File: config.mk
export PLATFORM = ihp-sg13g2
export DESIGN_NAME = mgr_stu_upstream_arb_flat
export DESIGN_NICKNAME = d
export VERILOG_FILES = /design/src/rtl/mgr_stu_upstream_arb_pkg.sv /design/src/rtl/mgr_stu_upstream_arb_if.sv /design/src/rtl/mgr_stu_upstream_arb_skid_buf.sv /design/src/rtl/mgr_stu_upstream_arb.sv /design/src/flat_wrapper.sv
export SDC_FILE = /design/constraint.sdc
export NUM_CORES = 1
export LEC_CHECK = 0
export ABC_AREA = 1
export BUFFER_PORTS_ARGS = -buffer_cell sg13g2_buf_4
export CORE_ASPECT_RATIO = 1.25
export CORE_MARGIN = 20
export CORE_UTILIZATION = 54
export CTS_CLUSTER_DIAMETER = 80
export DETAILED_ROUTE_END_ITERATION = 8
export PLACE_DENSITY = 0.84
export SYNTH_ARGS = -nofsm -noshare
export SYNTH_HDL_FRONTEND = slang
export SYNTH_SLANG_ARGS = --single-unit
File: constraint.sdc
create_clock -name clk -period 2.96 [get_ports clk]
set_input_delay 0.888 -clock clk [delete_from_list [all_inputs] [get_ports clk]]
set_output_delay 0.888 -clock clk [all_outputs]
set_load 0.05 [all_outputs]
File: src/rtl/mgr_stu_upstream_arb_pkg.sv
// mgr_stu_upstream_arb_pkg: shared cntl/state encodings and default widths for the upstream stack-bus arbiter
package mgr_stu_upstream_arb_pkg;
  localparam int DEF_NUM_CH = 4;
  localparam int DEF_DATA_W = 64;
  localparam int DEF_OOB_W  = 32;
  localparam int DEF_TYPE_W = 2;
  localparam int DEF_CNT_W  = 16;
  typedef enum logic [1:0] {MOM = 2'b00, SOM = 2'b01, EOM = 2'b10, SOM_EOM = 2'b11} cntl_e;
  typedef enum logic {IDLE = 1'b0, LOCKED = 1'b1} state_e;
endpackage

File: src/rtl/mgr_stu_upstream_arb_if.sv
// mgr_stu_upstream_arb_if: per-channel upstream beats in, merged stack-bus beats out
//   ch__arb__valid/cntl/type/data/oob_data : NUM_CH packed source channels
//   arb__ch__ready                         : per-channel accept
//   mgr__stu__valid/cntl/type/data/oob_data: merged stack-bus beat
//   stu__mgr__ready                        : stack-bus accept
//   master = arbiter side, slave = sources + stack-bus sink
interface mgr_stu_upstream_arb_if import mgr_stu_upstream_arb_pkg::*; #(
  parameter int NUM_CH = DEF_NUM_CH,
  parameter int DATA_W = DEF_DATA_W,
  parameter int OOB_W  = DEF_OOB_W,
  parameter int TYPE_W = DEF_TYPE_W
) ();
  logic [NUM_CH-1:0]        ch__arb__valid;
  logic [NUM_CH*2-1:0]      ch__arb__cntl;
  logic [NUM_CH*TYPE_W-1:0] ch__arb__type;
  logic [NUM_CH*DATA_W-1:0] ch__arb__data;
  logic [NUM_CH*OOB_W-1:0]  ch__arb__oob_data;
  logic [NUM_CH-1:0]        arb__ch__ready;
  logic                     mgr__stu__valid;
  logic [1:0]               mgr__stu__cntl;
  logic [TYPE_W-1:0]        mgr__stu__type;
  logic [DATA_W-1:0]        mgr__stu__data;
  logic [OOB_W-1:0]         mgr__stu__oob_data;
  logic                     stu__mgr__ready;
  modport master (
    input  ch__arb__valid, ch__arb__cntl, ch__arb__type, ch__arb__data, ch__arb__oob_data, stu__mgr__ready,
    output arb__ch__ready, mgr__stu__valid, mgr__stu__cntl, mgr__stu__type, mgr__stu__data, mgr__stu__oob_data
  );
  modport slave (
    output ch__arb__valid, ch__arb__cntl, ch__arb__type, ch__arb__data, ch__arb__oob_data, stu__mgr__ready,
    input  arb__ch__ready, mgr__stu__valid, mgr__stu__cntl, mgr__stu__type, mgr__stu__data, mgr__stu__oob_data
  );
endinterface

File: src/rtl/mgr_stu_upstream_arb_skid_buf.sv
// mgr_stu_upstream_arb_skid_buf: 2-entry valid/ready register slice with registered head
//   clk, rst          : clock, sync active-high reset
//   i_valid/o_ready   : push side, o_ready = fewer than 2 entries held
//   i_data            : pushed word
//   o_valid/i_ready   : pop side, o_valid = non-empty
//   o_data            : head word, stable while o_valid & !i_ready
module mgr_stu_upstream_arb_skid_buf #(
  parameter int W = 8
) (
  input  logic         clk,
  input  logic         rst,
  input  logic         i_valid,
  output logic         o_ready,
  input  logic [W-1:0] i_data,
  output logic         o_valid,
  input  logic         i_ready,
  output logic [W-1:0] o_data
);
  logic [1:0]   r_cnt;
  logic [W-1:0] r_d0, r_d1;
  logic         w_push, w_pop;
  assign o_ready = ~r_cnt[1];
  assign o_valid = |r_cnt;
  assign o_data  = r_d0;
  assign w_push  = i_valid & o_ready;
  assign w_pop   = o_valid & i_ready;
  // push+pop only happens at one entry, so the new word goes straight to the head
  always_ff @(posedge clk)
    if (rst) begin
      r_cnt <= '0;
      r_d0  <= '0;
      r_d1  <= '0;
    end else begin
      r_cnt <= r_cnt + {1'b0, w_push} - {1'b0, w_pop};
      if (w_push && (r_cnt == 2'd0 || w_pop)) r_d0 <= i_data;
      else if (w_pop) r_d0 <= r_d1;
      if (w_push && r_cnt == 2'd1 && !w_pop) r_d1 <= i_data;
    end
endmodule

File: src/rtl/mgr_stu_upstream_arb.sv
// mgr_stu_upstream_arb: round-robin, message-locked merge of NUM_CH upstream channels onto the stack bus
//   clk, reset_poweron : clock, sync active-high reset
//   stk                : channel inputs / stack-bus outputs (master modport)
//   arb__sys__protErr  : sticky per-channel protocol error
//   arb__sys__busy     : message locked or beats buffered
//   arb__sys__pktCount : EOM/SOM_EOM beats delivered, wrapping
module mgr_stu_upstream_arb import mgr_stu_upstream_arb_pkg::*; #(
  parameter int NUM_CH = DEF_NUM_CH,
  parameter int DATA_W = DEF_DATA_W,
  parameter int OOB_W  = DEF_OOB_W,
  parameter int TYPE_W = DEF_TYPE_W,
  parameter int CNT_W  = DEF_CNT_W
) (
  input  logic                    clk,
  input  logic                    reset_poweron,
  mgr_stu_upstream_arb_if.master  stk,
  output logic [NUM_CH-1:0]       arb__sys__protErr,
  output logic                    arb__sys__busy,
  output logic [CNT_W-1:0]        arb__sys__pktCount
);
  localparam int PW = $clog2(NUM_CH);
  localparam int W  = 2 + TYPE_W + DATA_W + OOB_W;
  localparam logic [PW:0]   NCH  = (PW+1)'(NUM_CH);
  localparam logic [PW-1:0] LAST = PW'(NUM_CH - 1);
  state_e            r_state, w_state_nxt;
  logic [PW-1:0]     r_ptr, r_lock, w_grant, w_sel;
  logic [PW:0]       w_sum;
  logic              w_found, w_sv, w_can, w_acc, w_push, w_err, w_pop;
  logic [1:0]        w_cntl;
  logic [W-1:0]      w_din, w_dout;
  logic [NUM_CH-1:0] r_err;
  logic [CNT_W-1:0]  r_cnt;
  // first valid channel at or after r_ptr, wrapping modulo NUM_CH
  always_comb begin
    w_found = 1'b0;
    w_grant = r_ptr;
    w_sum   = '0;
    for (int k = 0; k < NUM_CH; k++) begin
      w_sum = {1'b0, r_ptr} + (PW+1)'(k);
      w_sum = (w_sum >= NCH) ? w_sum - NCH : w_sum;
      if (!w_found && stk.ch__arb__valid[w_sum[PW-1:0]]) begin
        w_grant = w_sum[PW-1:0];
        w_found = 1'b1;
      end
    end
  end
  assign w_sel  = (r_state == LOCKED) ? r_lock : w_grant;
  assign w_sv   = stk.ch__arb__valid[w_sel];
  assign w_cntl = stk.ch__arb__cntl[int'(w_sel)*2 +: 2];
  assign w_acc  = w_sv & w_can & ~reset_poweron;
  assign w_din  = {w_cntl, stk.ch__arb__type[int'(w_sel)*TYPE_W +: TYPE_W],
                   stk.ch__arb__data[int'(w_sel)*DATA_W +: DATA_W], stk.ch__arb__oob_data[int'(w_sel)*OOB_W +: OOB_W]};
  always_ff @(posedge clk)
    if (reset_poweron) begin
      r_state <= IDLE;
      r_ptr   <= '0;
      r_lock  <= '0;
      r_err   <= '0;
      r_cnt   <= '0;
    end else begin
      r_state <= w_state_nxt;
      if (r_state == IDLE) r_lock <= w_grant;
      if (w_acc && w_state_nxt == IDLE) r_ptr <= (w_sel == LAST) ? '0 : w_sel + 1'b1;
      r_err <= r_err | ({{(NUM_CH-1){1'b0}}, w_err} << w_sel);
      if (w_pop && w_dout[W-1]) r_cnt <= r_cnt + 1'b1;
    end
  always_comb begin
    w_state_nxt = !w_acc ? r_state
                : (r_state == IDLE) ? ((w_cntl == SOM) ? LOCKED : IDLE)
                : ((w_cntl == EOM) ? IDLE : LOCKED);
  end
  // cntl[0] marks a start beat: a start inside a message or a non-start outside one is an error;
  // only non-start beats in IDLE are dropped
  always_comb begin
    stk.arb__ch__ready = {{(NUM_CH-1){1'b0}}, w_can & ~reset_poweron} << w_sel;
    w_push = w_acc & ~((r_state == IDLE) & ~w_cntl[0]);
    w_err  = w_acc & (w_cntl[0] == (r_state == LOCKED));
  end
  mgr_stu_upstream_arb_skid_buf #(.W(W)) u_skid (
    .clk     (clk),
    .rst     (reset_poweron),
    .i_valid (w_push),
    .o_ready (w_can),
    .i_data  (w_din),
    .o_valid (stk.mgr__stu__valid),
    .i_ready (stk.stu__mgr__ready),
    .o_data  (w_dout)
  );
  assign w_pop = stk.mgr__stu__valid & stk.stu__mgr__ready;
  assign {stk.mgr__stu__cntl, stk.mgr__stu__type, stk.mgr__stu__data, stk.mgr__stu__oob_data} = w_dout;
  assign arb__sys__protErr  = r_err;
  assign arb__sys__busy     = (r_state == LOCKED) | stk.mgr__stu__valid;
  assign arb__sys__pktCount = r_cnt;
endmodule
File: src/flat_wrapper.sv
// flat-port wrapper written by rule: the top's interface ports become plain ports
module mgr_stu_upstream_arb_flat import mgr_stu_upstream_arb_pkg::*;
#(
  parameter int NUM_CH = DEF_NUM_CH,
  parameter int DATA_W = DEF_DATA_W,
  parameter int OOB_W  = DEF_OOB_W,
  parameter int TYPE_W = DEF_TYPE_W,
  parameter int CNT_W  = DEF_CNT_W
)
  (clk, reset_poweron, arb__sys__protErr, arb__sys__busy, arb__sys__pktCount, stk_ch__arb__valid, stk_ch__arb__cntl, stk_ch__arb__type, stk_ch__arb__data, stk_ch__arb__oob_data, stk_stu__mgr__ready, stk_arb__ch__ready, stk_mgr__stu__valid, stk_mgr__stu__cntl, stk_mgr__stu__type, stk_mgr__stu__data, stk_mgr__stu__oob_data);
  mgr_stu_upstream_arb_if #(.NUM_CH(NUM_CH), .DATA_W(DATA_W), .OOB_W(OOB_W), .TYPE_W(TYPE_W)) stk_i ();
  input  logic clk;
  input  logic reset_poweron;
  output logic [NUM_CH-1:0] arb__sys__protErr;
  output logic arb__sys__busy;
  output logic [CNT_W-1:0] arb__sys__pktCount;
  input wire logic [$bits(stk_i.ch__arb__valid)-1:0] stk_ch__arb__valid;
  input wire logic [$bits(stk_i.ch__arb__cntl)-1:0] stk_ch__arb__cntl;
  input wire logic [$bits(stk_i.ch__arb__type)-1:0] stk_ch__arb__type;
  input wire logic [$bits(stk_i.ch__arb__data)-1:0] stk_ch__arb__data;
  input wire logic [$bits(stk_i.ch__arb__oob_data)-1:0] stk_ch__arb__oob_data;
  input wire logic [$bits(stk_i.stu__mgr__ready)-1:0] stk_stu__mgr__ready;
  output wire logic [$bits(stk_i.arb__ch__ready)-1:0] stk_arb__ch__ready;
  output wire logic [$bits(stk_i.mgr__stu__valid)-1:0] stk_mgr__stu__valid;
  output wire logic [$bits(stk_i.mgr__stu__cntl)-1:0] stk_mgr__stu__cntl;
  output wire logic [$bits(stk_i.mgr__stu__type)-1:0] stk_mgr__stu__type;
  output wire logic [$bits(stk_i.mgr__stu__data)-1:0] stk_mgr__stu__data;
  output wire logic [$bits(stk_i.mgr__stu__oob_data)-1:0] stk_mgr__stu__oob_data;
  assign stk_i.ch__arb__valid = stk_ch__arb__valid;
  assign stk_i.ch__arb__cntl = stk_ch__arb__cntl;
  assign stk_i.ch__arb__type = stk_ch__arb__type;
  assign stk_i.ch__arb__data = stk_ch__arb__data;
  assign stk_i.ch__arb__oob_data = stk_ch__arb__oob_data;
  assign stk_i.stu__mgr__ready = stk_stu__mgr__ready;
  assign stk_arb__ch__ready = stk_i.arb__ch__ready;
  assign stk_mgr__stu__valid = stk_i.mgr__stu__valid;
  assign stk_mgr__stu__cntl = stk_i.mgr__stu__cntl;
  assign stk_mgr__stu__type = stk_i.mgr__stu__type;
  assign stk_mgr__stu__data = stk_i.mgr__stu__data;
  assign stk_mgr__stu__oob_data = stk_i.mgr__stu__oob_data;
  mgr_stu_upstream_arb #(.NUM_CH(NUM_CH), .DATA_W(DATA_W), .OOB_W(OOB_W), .TYPE_W(TYPE_W), .CNT_W(CNT_W)) u_core (.clk(clk), .reset_poweron(reset_poweron), .stk(stk_i), .arb__sys__protErr(arb__sys__protErr), .arb__sys__busy(arb__sys__busy), .arb__sys__pktCount(arb__sys__pktCount));
endmodule
======== Word-level counts from Yosys, hierarchy flattened ========
Cells that the tools add are included.
Widths: inputs -> output; s select.
operators by class
  reductions and logical operators ........ 16
  multiply operators ...................... 0
  div/mod/pow operators ................... 0
  bitwise logic cells ..................... 16
  multiplexer cells ....................... 29
  equal/unequal tests ..................... 5
  order comparisons ....................... 9
  add/subtract/negate cells ............... 11
  shifts and indexed selects .............. 6
operators with widths
  cell                   count
  $shiftx 256x9->64      1
  $mux 100               2
  $shiftx 128x8->32      1
  $mux 2                 10
  $add 16x1->16 const B  1
  $shiftx 8x4->2         2
  $lt 2x3->1 const B     5
  $mux 1                 12
  $bmux 1 s2             5
  $ge 3x3->1 const B     3
  $and 1x1->1            8
  $logic_and 1x1->1      8
  $shl 1x2->4            2
  $sub 2x1->2 const B    4
  $add 2x2->3 const B    2
  $not 1->1              6
  $eq 2x1->1 const B     2
  $eq 2x2->1 const B     2
  $logic_not 1->1        4
  $or 4x4->4             1
  $add 2x1->3 const B    1
  $ge 2x3->1 const B     1
  $add 2x1->2            1
  $add 2x1->2 const B    1
  other kinds (7)        7
storage, ports and cells
  memories ................................ 0
  bits in registers ....................... 227
  RAM bits ................................ 0
  latch bits .............................. 0
  bits in read-only memories .............. 0
  word-level logic and storage cells ...... 100

======== Longest topological paths before layout ========
Gate-level depths: netlist of run 1.
  depth after elaboration ................. 23
  depth in mapped cells ................... 27
  mapped depth without buffers ............ 23

======== Cells and area by module ========
A second synthesis of run 1 with hierarchy kept.
second synthesis, totals
  cells, all modules ...................... 1778
  area, all modules ....................... 27059.8 um^2
modules (own cells, without submodules)
  module                         cells each  area each (um^2)  instances
  mgr_stu_upstream_arb_skid_buf  1214        20862.0           1
  mgr_stu_upstream_arb           564         6197.8            1

======== Worst setup path after synthesis of run 1 ========
No wires, ideal clock.
  path kind ............................... in2out
  from .................................... input port stk_ch__arb__valid[0]
  to ...................................... output port stk_arb__ch__ready[0]
  path buffers ............................ 2
  arrival time ............................ 1.988 ns
  slack ................................... 0.084 ns
  cell stages on the path ................. 13
  required time ........................... 2.072 ns
  cell sequence ........................... nand2_1 -> nand2_2 -> nand2_2 -> nand2_2 -> nor3_1 -> nor2_2 -> nand2_1 -> nand2_2 -> nand3_1 -> buf_4 -> nand3_1 -> buf_2 -> nor2_1
between the ends
  longest elaborated chain between the ends .. 14
  elaborated cells between the ends (all ways) .. 23
  classes of those cells .................. 1 x shift; 16 x mux; 6 x reduce/logical
RTL lines
  item                          line                        text
  start: declaration            flat_wrapper.sv:17          input wire logic [$bits(stk_i.ch__arb__valid)-1:0] stk_ch__arb__valid;
  $bmux 1 s2                    mgr_stu_upstream_arb.sv:41  if (!w_found && stk.ch__arb__valid[w_sum[PW-1:0]]) begin
  $mux 1 (implied by the code)  mgr_stu_upstream_arb.sv:41
  $mux 1                        mgr_stu_upstream_arb.sv:41
  $logic_not 1->1               mgr_stu_upstream_arb.sv:41
  $logic_and 1x1->1             mgr_stu_upstream_arb.sv:41
  $mux 1                        mgr_stu_upstream_arb.sv:41
  $logic_not 1->1               mgr_stu_upstream_arb.sv:41
  $logic_and 1x1->1             mgr_stu_upstream_arb.sv:41
  $mux 1                        mgr_stu_upstream_arb.sv:41
  $logic_not 1->1               mgr_stu_upstream_arb.sv:41
  $logic_and 1x1->1             mgr_stu_upstream_arb.sv:41
  $mux 2 *                      mgr_stu_upstream_arb.sv:41
  $mux 2 *                      mgr_stu_upstream_arb.sv:47  assign w_sel = (r_state == LOCKED) ? r_lock : w_grant;
  $shl 1x2->4 *                 mgr_stu_upstream_arb.sv:75  stk.arb__ch__ready = {{(NUM_CH-1){1'b0}}, w_can & ~reset_poweron} << w_sel;
  end: declaration              flat_wrapper.sv:23          output wire logic [$bits(stk_i.arb__ch__ready)-1:0] stk_arb__ch__ready;
Every way passes the cells marked *; elsewhere a longest branch is shown, timed or not. The select of a mux whose other input is x is not followed.

======== Worst setup path in the final report of run 1 ========
  from .................................... input port stk_ch__arb__valid[3]
  to ...................................... output port stk_arb__ch__ready[0]
Same word-level chain as after synthesis.

==> results of run 1 <==
state kept, by name (all words and copies together), names as in the netlist:
name                       flops
u_core.r_state                 1
u_core.r_lock                  2
u_core.arb__sys__pktCount     16
u_core.u_skid.o_data         100
u_core.r_ptr                   2
u_core.u_skid.r_cnt            2
u_core.arb__sys__protErr       4
u_core.u_skid.r_d1           100
placed cells by master (no fill, tap or decap), types with 8 or more instances in the layout:
master    instances
a21oi_2         102
nor2b_1          56
nor2_2           28
buf_1           212
buf_8            41
buf_2            47
tiehi           227
buf_16           39
dfrbpq_1        227
a22oi_1         158
nor3_1           16
and2_1           58
nand2_2          91
nand3_1          68
nand2_1         346
buf_4           548
nor2b_2          28
a21oi_1          83
inv_1            25
nor2_1          184
nand2b_1         75
nand3b_1         73
inv_2             8
nand2b_2         55
nand4_1          14
timing repair:
action / in CTS / in global routing
gates resized for setup: 0 / 29
setup endpoints to repair: 1 / 16
setup buffers: 2 / 19
pin swaps: 1 / 15
how the worst min path moves through the flow:
| stage | from | end | slack (ns) | cells past startpoint |
|---|---|---|---|---|
| 2_1_floorplan | u_core.u_skid.r_d1[50] | u_core.u_skid.r_d1[50] | 0.28 | 2 |
| 3_3_place_gp | u_core.arb__sys__protErr[3] | u_core.arb__sys__protErr[3] | 0.29 | 2 |
| 3_5_place_dp | u_core.arb__sys__protErr[3] | u_core.arb__sys__protErr[3] | 0.29 | 2 |
| 4_1_cts | u_core.arb__sys__protErr[2] | u_core.arb__sys__protErr[2] | 0.30 | 2 |
| 5_1_grt | u_core.arb__sys__protErr[3] | u_core.arb__sys__protErr[3] | 0.31 | 2 |
| 6_report | u_core.arb__sys__protErr[2] | u_core.arb__sys__protErr[2] | 0.30 | 2 |
final cells by class:
type	instances	share of cell area [%]
clock buffers	42	4.32
inverters	34	0.578
multi-input cells	1443	35.2
flip-flops and latches	227	28.1
tie cells	227	4.16
repair buffers	845	27.7
layer usage:
metal   track usage (%)  routed length (µm)
Metal5                0                  10
Metal3             21.3               33100
Metal4            0.515                4090
Metal2             37.1               41900
metrics by stage:
stage               hold slack [ns]  instance area, µm²
floorplan                     0.282               29300
global placement              0.286               37500
detailed placement            0.288               37500
global route                  0.315               39600
CTS                           0.297               39200
finish                        0.297               39600
logic make-up after synthesis:
logic type	after synthesis
other cells	1
xor+xnor	2
compound gates	346
simple gates	1095
flops	227
buf+inv	183
worst max-delay path: stages:
cell and delay (ns):
buf_16 0.06, nand2_2 0.05, nand3_1 0.17, a21oi_2 0.13
nand3_1 0.13, nand2_1 0.08, nand2_2 0.06, nand3_1 0.07
buf_2 0.11, nand3_1 0.19, nor2_2 0.13, buf_8 0.11
==> out/results.ini, run 1 <==
[status]
status=finished with violations
violations=negative setup slack

[layout]
num-fill-cells=2101
utilization_pct=78.5
drive_above_1_share_pct=35.2
regArea_mm2=0.0111
multiInputGateArea_mm2=0.0139
fin_cells=2818
n_antenna_cell=0
area_growth_syn_to_layout_pct=43.2
fin_nets=3223

[logic_synthesis]
syn_inst=1854
netlist.area_leader.share_pct=40.3
synth-xor-area-share_pct=0.105
synth_compound_area_share_pct=14.3
yosys.area_share.simple_pct=35.7
synthDistinctLibCells=30
synth_comb_area_leader=simple AND/OR/NAND/NOR gates
synthTopCellsByArea=dfrbpq_1, nand2_1, a22oi_1
yosys_warnings=1
syn_avg_cell_area_um2=14.9
syn_area_mm2=0.0276
synthMuxAreaShare_pct=0
synth_seq_cells=227
yosysSeqAreaShare_pct=40.3
yosysMostFrequentCell=nand2_1
synthFlopType=dfrbpq_1
synth_commonest_cells=nand2_1, dfrbpq_1, nor2_1
synth_area_leader_cell=dfrbpq_1

[route]
num_vias=16000
dr.pass1.iters=5
drt_iter0_markers=1008
route.detailed.wl_per_inst_um=28.1
ant_nets=0
totalWireLength_um=79100
avgViaCountPerCell=5.68
drc=0

[global_routing]
grt_pass1_wl_um=118000
grt_antenna_before_repair=0
grt_max_degree=9
gr-total-overflow=0
grt.total_usage_pct=14.3
grt_pass1_vias=16100

[timing]
hold_violations=0
fin_ws_ns=-0.106
tightest_slew_ns=0.357
setup_tns_ns=-0.811
fmax_ghz=0.326
skew_ns=0.0116
fin_crit_sh_pct=104
fanout_violations=0
maxSlewViolCount=0
period_needed_ns=3.07
setup_viol=46
relSlewSlack_pct=85.8
rsz0062_at_grt=true

[setup_path]
crit_type=in2out
cp-startpoint=stk_ch__arb__valid[3]
regToRegSetupSlack_ns=0.08
reg2reg_from=u_core.r_ptr[0]
start_kind=input port
end_kind=output port
worstPathMaxFanout=4
reg2reg_to=u_core.u_skid.r_d1[69]
critPathRequiredTime_ns=2.07
arrival_ns=2.18
rr_worst_depth=26
crit_end=stk_arb__ch__ready[0]

[placement]
preCtsSetupSlack_ns=-0.201
dp.cells=2755
gp_congestion=0.649
hpwl_um=65800
portBuffers=532

[min_path]
hp-class=reg2reg

[die]
die_x_um=242
ios=533
tapCellCount=0
core_area_mm2=0.0504
rows=66
die_height_um=293
die_area_mm2=0.0710
floorplan.initialDensity_pct=54.8

[cts]
clk-insertion-delay-late_ns=0.29
cts_root_buf=buf_8
cts_max_path_buffers=3
h-tree-depth=3
cts_buffers=38
clock-sinks=227
clk_pin_slew_ns=0.03
cts_tree=done
ctsHoldBuffers=0

[flow_run]
cap_violations=0

Power of run 1 is not shown: default switching activity piles up to over one toggle a cycle in this logic, so the estimate is an artifact.
==> run 2: changes to the inputs <==
ABC_AREA = default   (was 1)
CORE_UTILIZATION = 52   (was 54)
PLACE_DENSITY = 0.83   (was 0.84)
==> out/results.ini, run 2 <==
[timing]
skew_ns=0.00294  ; was 0.0116 ns
relSlewSlack_pct=82.0  ; was 85.8%
hold_violations=0  ; unchanged
fin_crit_sh_pct=94.4  ; was 104%
rsz0062_at_grt=false  ; was true
fanout_violations=0  ; unchanged
tightest_slew_ns=0.450  ; was 0.357 ns
maxSlewViolCount=0  ; unchanged
whs_ns=0.295  ; was 0.297 ns
fmax_ghz=0.358  ; was 0.326 GHz
period_needed_ns=2.80  ; was 3.07 ns
setup_viol=0  ; was 46
setup_tns_ns=0  ; was -0.811 ns

[setup_path]
cpLargestDelayFamily=simple AND/OR/NAND/NOR gates  ; unchanged
critPathRequiredTime_ns=2.07  ; about the same
end_kind=output port  ; unchanged
start_kind=input port  ; unchanged
cp_slowest_cell=nor4_2  ; was nand3_1
regToRegSetupSlack_ns=0.68  ; was 0.08 ns
reg2reg_to=u_core.u_skid.o_data[51]  ; was u_core.u_skid.r_d1[69]
reg2reg_from=u_core.r_ptr[1]  ; was u_core.r_ptr[0]
crit_buf_inv=2  ; was 3
crit_type=in2out  ; unchanged
rr_worst_depth=13  ; was 26
arrival_ns=1.91  ; was 2.18 ns
path_cells=buf_4, nand2b_1, a21oi_2, nor4_2, a21oi_2, nor4_2, buf_4  ; was buf_16, nand2_2, nand3_1, a21oi_2, nand3_1, nand2_1, nand2_2, nand3_1, buf_2, nand3_1, nor2_2, buf_8
max_stage_delay_ns=0.22  ; was 0.19 ns
worstPathMaxFanout=8  ; was 4

[route]
num_vias=13100  ; was 16000
dr.pass1.iters=5  ; unchanged
avgViaCountPerCell=5.91  ; was 5.68
route.detailed.wl_per_inst_um=31.8  ; was 28.1 µm
drt_iter0_markers=819  ; was 1008
totalWireLength_um=70600  ; was 79100 µm
ant_nets=0  ; unchanged
drc=0  ; unchanged

[cts]
cts_tree=done  ; unchanged
cts_max_path_buffers=3  ; unchanged
cts_setup_buffers=0  ; was 2
cts_buffers=38  ; unchanged
clk_pin_slew_ns=0.02  ; was 0.03 ns
clk-insertion-delay-late_ns=0.29  ; about the same
cts_root_buf=buf_8  ; unchanged
ctsResizeCount=0  ; unchanged
clock-sinks=227  ; unchanged
ctsHoldBuffers=0  ; unchanged
h-tree-depth=3  ; unchanged

[layout]
num-fill-cells=1899  ; was 2101
layout_commonest_cell=buf_4  ; unchanged
n_antenna_cell=0  ; unchanged
fin_nets=2622  ; was 3223
drive_above_1_share_pct=28.0  ; was 35.2%
final_cell_mix=buf_4, dfrbpq_1, tiehi  ; was buf_4, nand2_1, dfrbpq_1, tiehi, buf_1
stdcell_area_mm2=0.0360  ; was 0.0396 mm²
area_growth_syn_to_layout_pct=46.0  ; was 43.2%

[logic_synthesis]
yosysMostFrequentCell=dfrbpq_1  ; was nand2_1
yosysSeqAreaShare_pct=45.1  ; was 40.3%
synthTopCellsByArea=dfrbpq_1, mux4_1, nand2_1  ; was dfrbpq_1, nand2_1, a22oi_1
synthDistinctLibCells=37  ; was 30
synth_seq_cells=227  ; unchanged
netlist.area_leader.share_pct=45.1  ; was 40.3%
syn_avg_cell_area_um2=18.2  ; was 14.9 µm²
synthFlopType=dfrbpq_1  ; unchanged
yosys_warnings=1  ; unchanged
synth_area_leader_cell=dfrbpq_1  ; unchanged
syn_inst=1352  ; was 1854
syn_area_mm2=0.0247  ; was 0.0276 mm²
synth_commonest_cells=dfrbpq_1, nand2_1, nor2_1  ; was nand2_1, dfrbpq_1, nor2_1

[min_path]
worstHoldPathCells=2  ; unchanged
hp-class=reg2reg  ; unchanged
min_to=u_core.u_skid.r_d1[67]  ; was u_core.arb__sys__protErr[2]
hold_start=u_core.u_skid.r_d1[67]  ; was u_core.arb__sys__protErr[2]

[die]
floorplan.initialDensity_pct=53.3  ; was 54.8%
ios=533  ; unchanged
tapCellCount=0  ; unchanged
die_area_mm2=0.0665  ; was 0.0710 mm²
rows=63  ; was 66
die_height_um=283  ; was 293 µm
core_area_mm2=0.0463  ; was 0.0504 mm²
die_x_um=235  ; was 242 µm

[global_routing]
grt_max_degree=9  ; unchanged
gr-total-overflow=0  ; unchanged
grt_antenna_before_repair=0  ; unchanged
grt_pass1_vias=13400  ; was 16100
grt_pass1_wl_um=103000  ; was 118000 µm
grt.total_usage_pct=13.5  ; was 14.3%

[power_and_ir_drop]
peakVddDrop_mv=11.1
powerDensity_mw_per_mm2=409
power_leakage_nw=952

[placement]
gp_congestion=0.629  ; was 0.649
place_area_mm2=0.0343  ; was 0.0375 mm²
portBuffers=532  ; unchanged
hpwl_um=59300  ; was 65800 µm

[status]
status=completed  ; was finished with violations

[flow_run]
cap_violations=0  ; unchanged

==> run 2: cell count changes in the layout (fill, tap and decap cells not counted), sizes merged, moves of 62 or more <==
cell	delta
nor2b	-77
buf	-106
a22oi	-155
a221oi	+92
nand2b	-93
nand2	-235
a21oi	-83
mux4	+100
nand3b	-68
nand3	-62
nor3	+75
nor2	-96
==> run 2: worst max path at each step <==
stage	from	endpoint	slack, ns	cells after the start
floorplan	stk_ch__arb__valid[2]	stk_arb__ch__ready[1]	0.001	9
global placement	stk_ch__arb__valid[1]	u_core.u_skid.r_d1[66]	0.14	13
detailed placement	stk_ch__arb__valid[1]	u_core.u_skid.o_data[49]	0.10	13
CTS	stk_ch__arb__valid[1]	stk_arb__ch__ready[1]	0.20	7
global route	stk_ch__arb__valid[1]	stk_arb__ch__ready[1]	0.13	7
finish	stk_ch__arb__valid[1]	stk_arb__ch__ready[1]	0.16	7
==> run 2: layer usage <==
layer	routed length, µm	track usage (%)
Metal2	38400	36.0
Metal5	17	0
Metal3	29100	19.6
Metal4	3080	0.326
==> run 2: cells by family after synthesis <==
family                    share of synthesized area [%]
AOI/OAI and AO/OA                                  10.9
xor gates and xnor gates                           1.00
buffers and inverters                              6.19
DFF                                                45.1
muxes                                              16.9
other                                            0.0294
and+or+nand+nor                                    19.8
==> run 2: report_power, final <==
| part | internal, W | switching, W | total (W) |
|---|---|---|---|
| logic | 0.00306 | 0.00350 | 0.00656 |
| clock network | 0.00184 | 0.000919 | 0.00276 |
| registers | 0.00513 | 0.000271 | 0.00540 |
==> run 2: worst register-to-register path, stage delays in order, from the launching register on <==
cell	delay (ns)
dfrbpq_1	0.18
buf_1	0.15
o21ai_1	0.10
a221oi_1	0.20
buf_1	0.15
and2_1	0.11
nor3_1	0.07
a221oi_1	0.18
buf_2	0.16
buf_2	0.17
buf_2	0.17
buf_1	0.21
a221oi_1	0.15
nor3_1	0.13
==> run 2: area by class of cell <==
type                    count  area, µm²  share of cell area (%)
multi-input cells         964      12100                    33.5
flip-flops and latches    227      11100                    30.9
repair buffers            739       9370                    26.0
clock buffers              42       1710                    4.75
tie cells                 227       1650                    4.58
inverters                  18       98.0                   0.272
==> run 2: through the flow <==
| step | setup WS (ns) | power [W] | std cells | util [%] |
|---|---|---|---|---|
| after floorplan | 0.00141 | 0.00993 | 1578 | - |
| after global placement | 0.143 | 0.0118 | 2175 | 74.1 |
| after detailed placement | 0.105 | 0.0119 | 2175 | 74.1 |
| after CTS | 0.196 | 0.0147 | 2217 | 77.8 |
| after global routing | 0.129 | 0.0153 | 2217 | 77.8 |
| final | 0.164 | 0.0147 | 2217 | 77.8 |
Power figures use the tool's default switching activity.
==> run 3: changes to the inputs <==
ABC_AREA = 1   (was default)
CORE_UTILIZATION = 54   (was 52)
GPL_TIMING_DRIVEN = 0   (was default)
PLACE_DENSITY = 0.84   (was 0.83)
==> out/results.ini, run 3 (synthesis gave the netlist of run 1 again) <==
[timing]
relSlewSlack_pct=85.1  ; was 82.0%
rsz0062_at_grt=true  ; was false
setup_viol=174  ; was 0
fin_crit_sh_pct=104  ; was 94.4%
period_needed_ns=3.08  ; was 2.80 ns
maxSlewViolCount=0  ; unchanged
fin_ws_ns=-0.120  ; was 0.164 ns
tightest_slew_ns=0.374  ; was 0.450 ns
skew_ns=0.0114  ; was 0.00294 ns
fmax_ghz=0.325  ; was 0.358 GHz
fanout_violations=0  ; unchanged
hold_violations=0  ; unchanged
setup_tns_ns=-7.72  ; was 0 ns

[min_path]
hp-class=reg2reg  ; unchanged

[layout]
final_cell_mix=buf_4, nand2_1, dfrbpq_1, tiehi, buf_1  ; was buf_4, dfrbpq_1, tiehi
stdcell_area_mm2=0.0428  ; was 0.0360 mm²
area_growth_syn_to_layout_pct=55.0  ; was 46.0%
layout_commonest_cell=buf_4  ; unchanged
n_antenna_cell=0  ; unchanged
utilization_pct=85.0  ; was 77.8%
fin_nets=3278  ; was 2622
num-fill-cells=1787  ; was 1899
drive_above_1_share_pct=41.2  ; was 28.0%

[cts]
h-tree-depth=3  ; unchanged
cts_tree=done  ; unchanged
clk_pin_slew_ns=0.03  ; was 0.02 ns
cts_buffers=38  ; unchanged
clock-sinks=227  ; unchanged
cts_root_buf=buf_8  ; unchanged
cts_max_path_buffers=3  ; unchanged
clk-insertion-delay-late_ns=0.30  ; was 0.29 ns
ctsHoldBuffers=0  ; unchanged

[die]
rows=66  ; was 63
die_height_um=293  ; was 283 µm
die_area_mm2=0.0710  ; was 0.0665 mm²
core_area_mm2=0.0504  ; was 0.0463 mm²
ios=533  ; unchanged
die_x_um=242  ; was 235 µm
floorplan.initialDensity_pct=54.8  ; was 53.3%
tapCellCount=0  ; unchanged

[global_routing]
grt_pass1_vias=16500  ; was 13400
grt_max_degree=9  ; unchanged
grt_antenna_before_repair=0  ; unchanged
gr-total-overflow=0  ; unchanged
grt.total_usage_pct=17.3  ; was 13.5%
grt_pass1_wl_um=136000  ; was 103000 µm

[route]
metal3_wirelength_um=41800  ; was 29100 µm
drc=0  ; unchanged
ant_nets=0  ; unchanged
dr.pass1.iters=5  ; unchanged
totalWireLength_um=102000  ; was 70600 µm
drt_iter0_markers=1542  ; was 819
routed.top_layer=Metal5  ; unchanged
avgViaCountPerCell=6.22  ; was 5.91
wl_metal2_um=50500  ; was 38400 µm
wl_metal4_um=9430  ; was 3080 µm
num_vias=17900  ; was 13100
route.detailed.wl_per_inst_um=35.4  ; was 31.8 µm

[flow_run]
cap_violations=0  ; unchanged

[placement]
portBuffers=531  ; was 532
place_area_mm2=0.0380  ; was 0.0343 mm²
gp_congestion=0.655  ; was 0.629
hpwl_um=80000  ; was 59300 µm

[status]
status=finished with violations  ; was completed
violations=negative setup slack

[setup_path]
arrival_ns=2.19  ; was 1.91 ns
crit_type=in2out  ; unchanged
start_kind=input port  ; unchanged
regToRegSetupSlack_ns=-0.03  ; was 0.68 ns
worstPathMaxFanout=7  ; was 8
end_kind=output port  ; unchanged
critPathRequiredTime_ns=2.07  ; about the same

[run 3: cell count changes in the layout (fill, tap and decap cells not counted), moves of 48 or more]
cell / previous run / this run
nor3_1: 92 / 16
buf_8: 13 / 61
a21oi_2: 4 / 110
nand3_1: 6 / 68
a221oi_1: 92 / 0
a22oi_1: 3 / 158
nand2_2: 1 / 157
nand2_1: 201 / 280
nor2_2: 2 / 55
nand3b_1: 5 / 73
nand2b_2: 1 / 55
buf_16: 33 / 91
mux4_1: 100 / 0
[run 3: final cells by class]
type / instances / area (µm²) / area share (%)
multi-input cells: 1443 / 14300 / 33.4
repair buffers: 755 / 11300 / 26.4
flip-flops and latches: 227 / 11100 / 26.0
plain buffers: 145 / 2480 / 5.79
clock buffers: 42 / 1690 / 3.94
tie cells: 227 / 1650 / 3.85
inverters: 34 / 254 / 0.593
clock inverters: 1 / 7.26 / 0.0169
[run 3: what timing repair did]
item | in CTS | in global routing
pin swaps | 4 | 69
endpoints found under the setup margin | 205 | 199
hold endpoints to repair | 0 | 0
gates resized for setup | 88 | 317
setup buffers | 6 | 76
[run 3: worst paths after layout]
| path | startpoint | cells after the start | endpoint |
|---|---|---|---|
| hold reg to reg | u_core.arb__sys__pktCount[15] | 1 | u_core.arb__sys__pktCount[15] |
| setup reg to reg | u_core.r_ptr[0] | 29 | u_core.u_skid.o_data[46] |
| setup / recovery | stk_ch__arb__valid[0] | 17 | stk_arb__ch__ready[2] |
| hold / removal | u_core.arb__sys__pktCount[15] | 1 | u_core.arb__sys__pktCount[15] |
[run 3: critical path, cell delays in order]
cell and delay [ns]:
buf_16 0.06, nand2_2 0.04, nand2_2 0.07, nand2_2 0.05, nand2_2 0.09, buf_1 0.10, nand2_2 0.05, buf_1 0.08
nand3_1 0.14, nand2_2 0.06, nand2_2 0.06, nand2_2 0.05, buf_8 0.08, nand3_1 0.07, buf_2 0.12, nor2_2 0.09
buf_8 0.11
[run 3: per-stage QoR]
stage	instances	hold slack, ns	setup slack [ns]
floorplan	2080	0.282	0.0845
global placement	2611	0.283	-0.223
detailed placement	2754	0.285	-1.31
CTS	2803	0.296	0.000320
global route	2874	0.306	-0.233
finish	2874	0.295	-0.120
[run 3: routing by layer]
layer   vias to the layer above  track usage, %
Metal1                     8183               -
Metal2                     8556            43.8
Metal3                     1116            25.9
Metal4                       13            1.59
Metal5                        -               0
Power of run 3 is left out for the same reason.
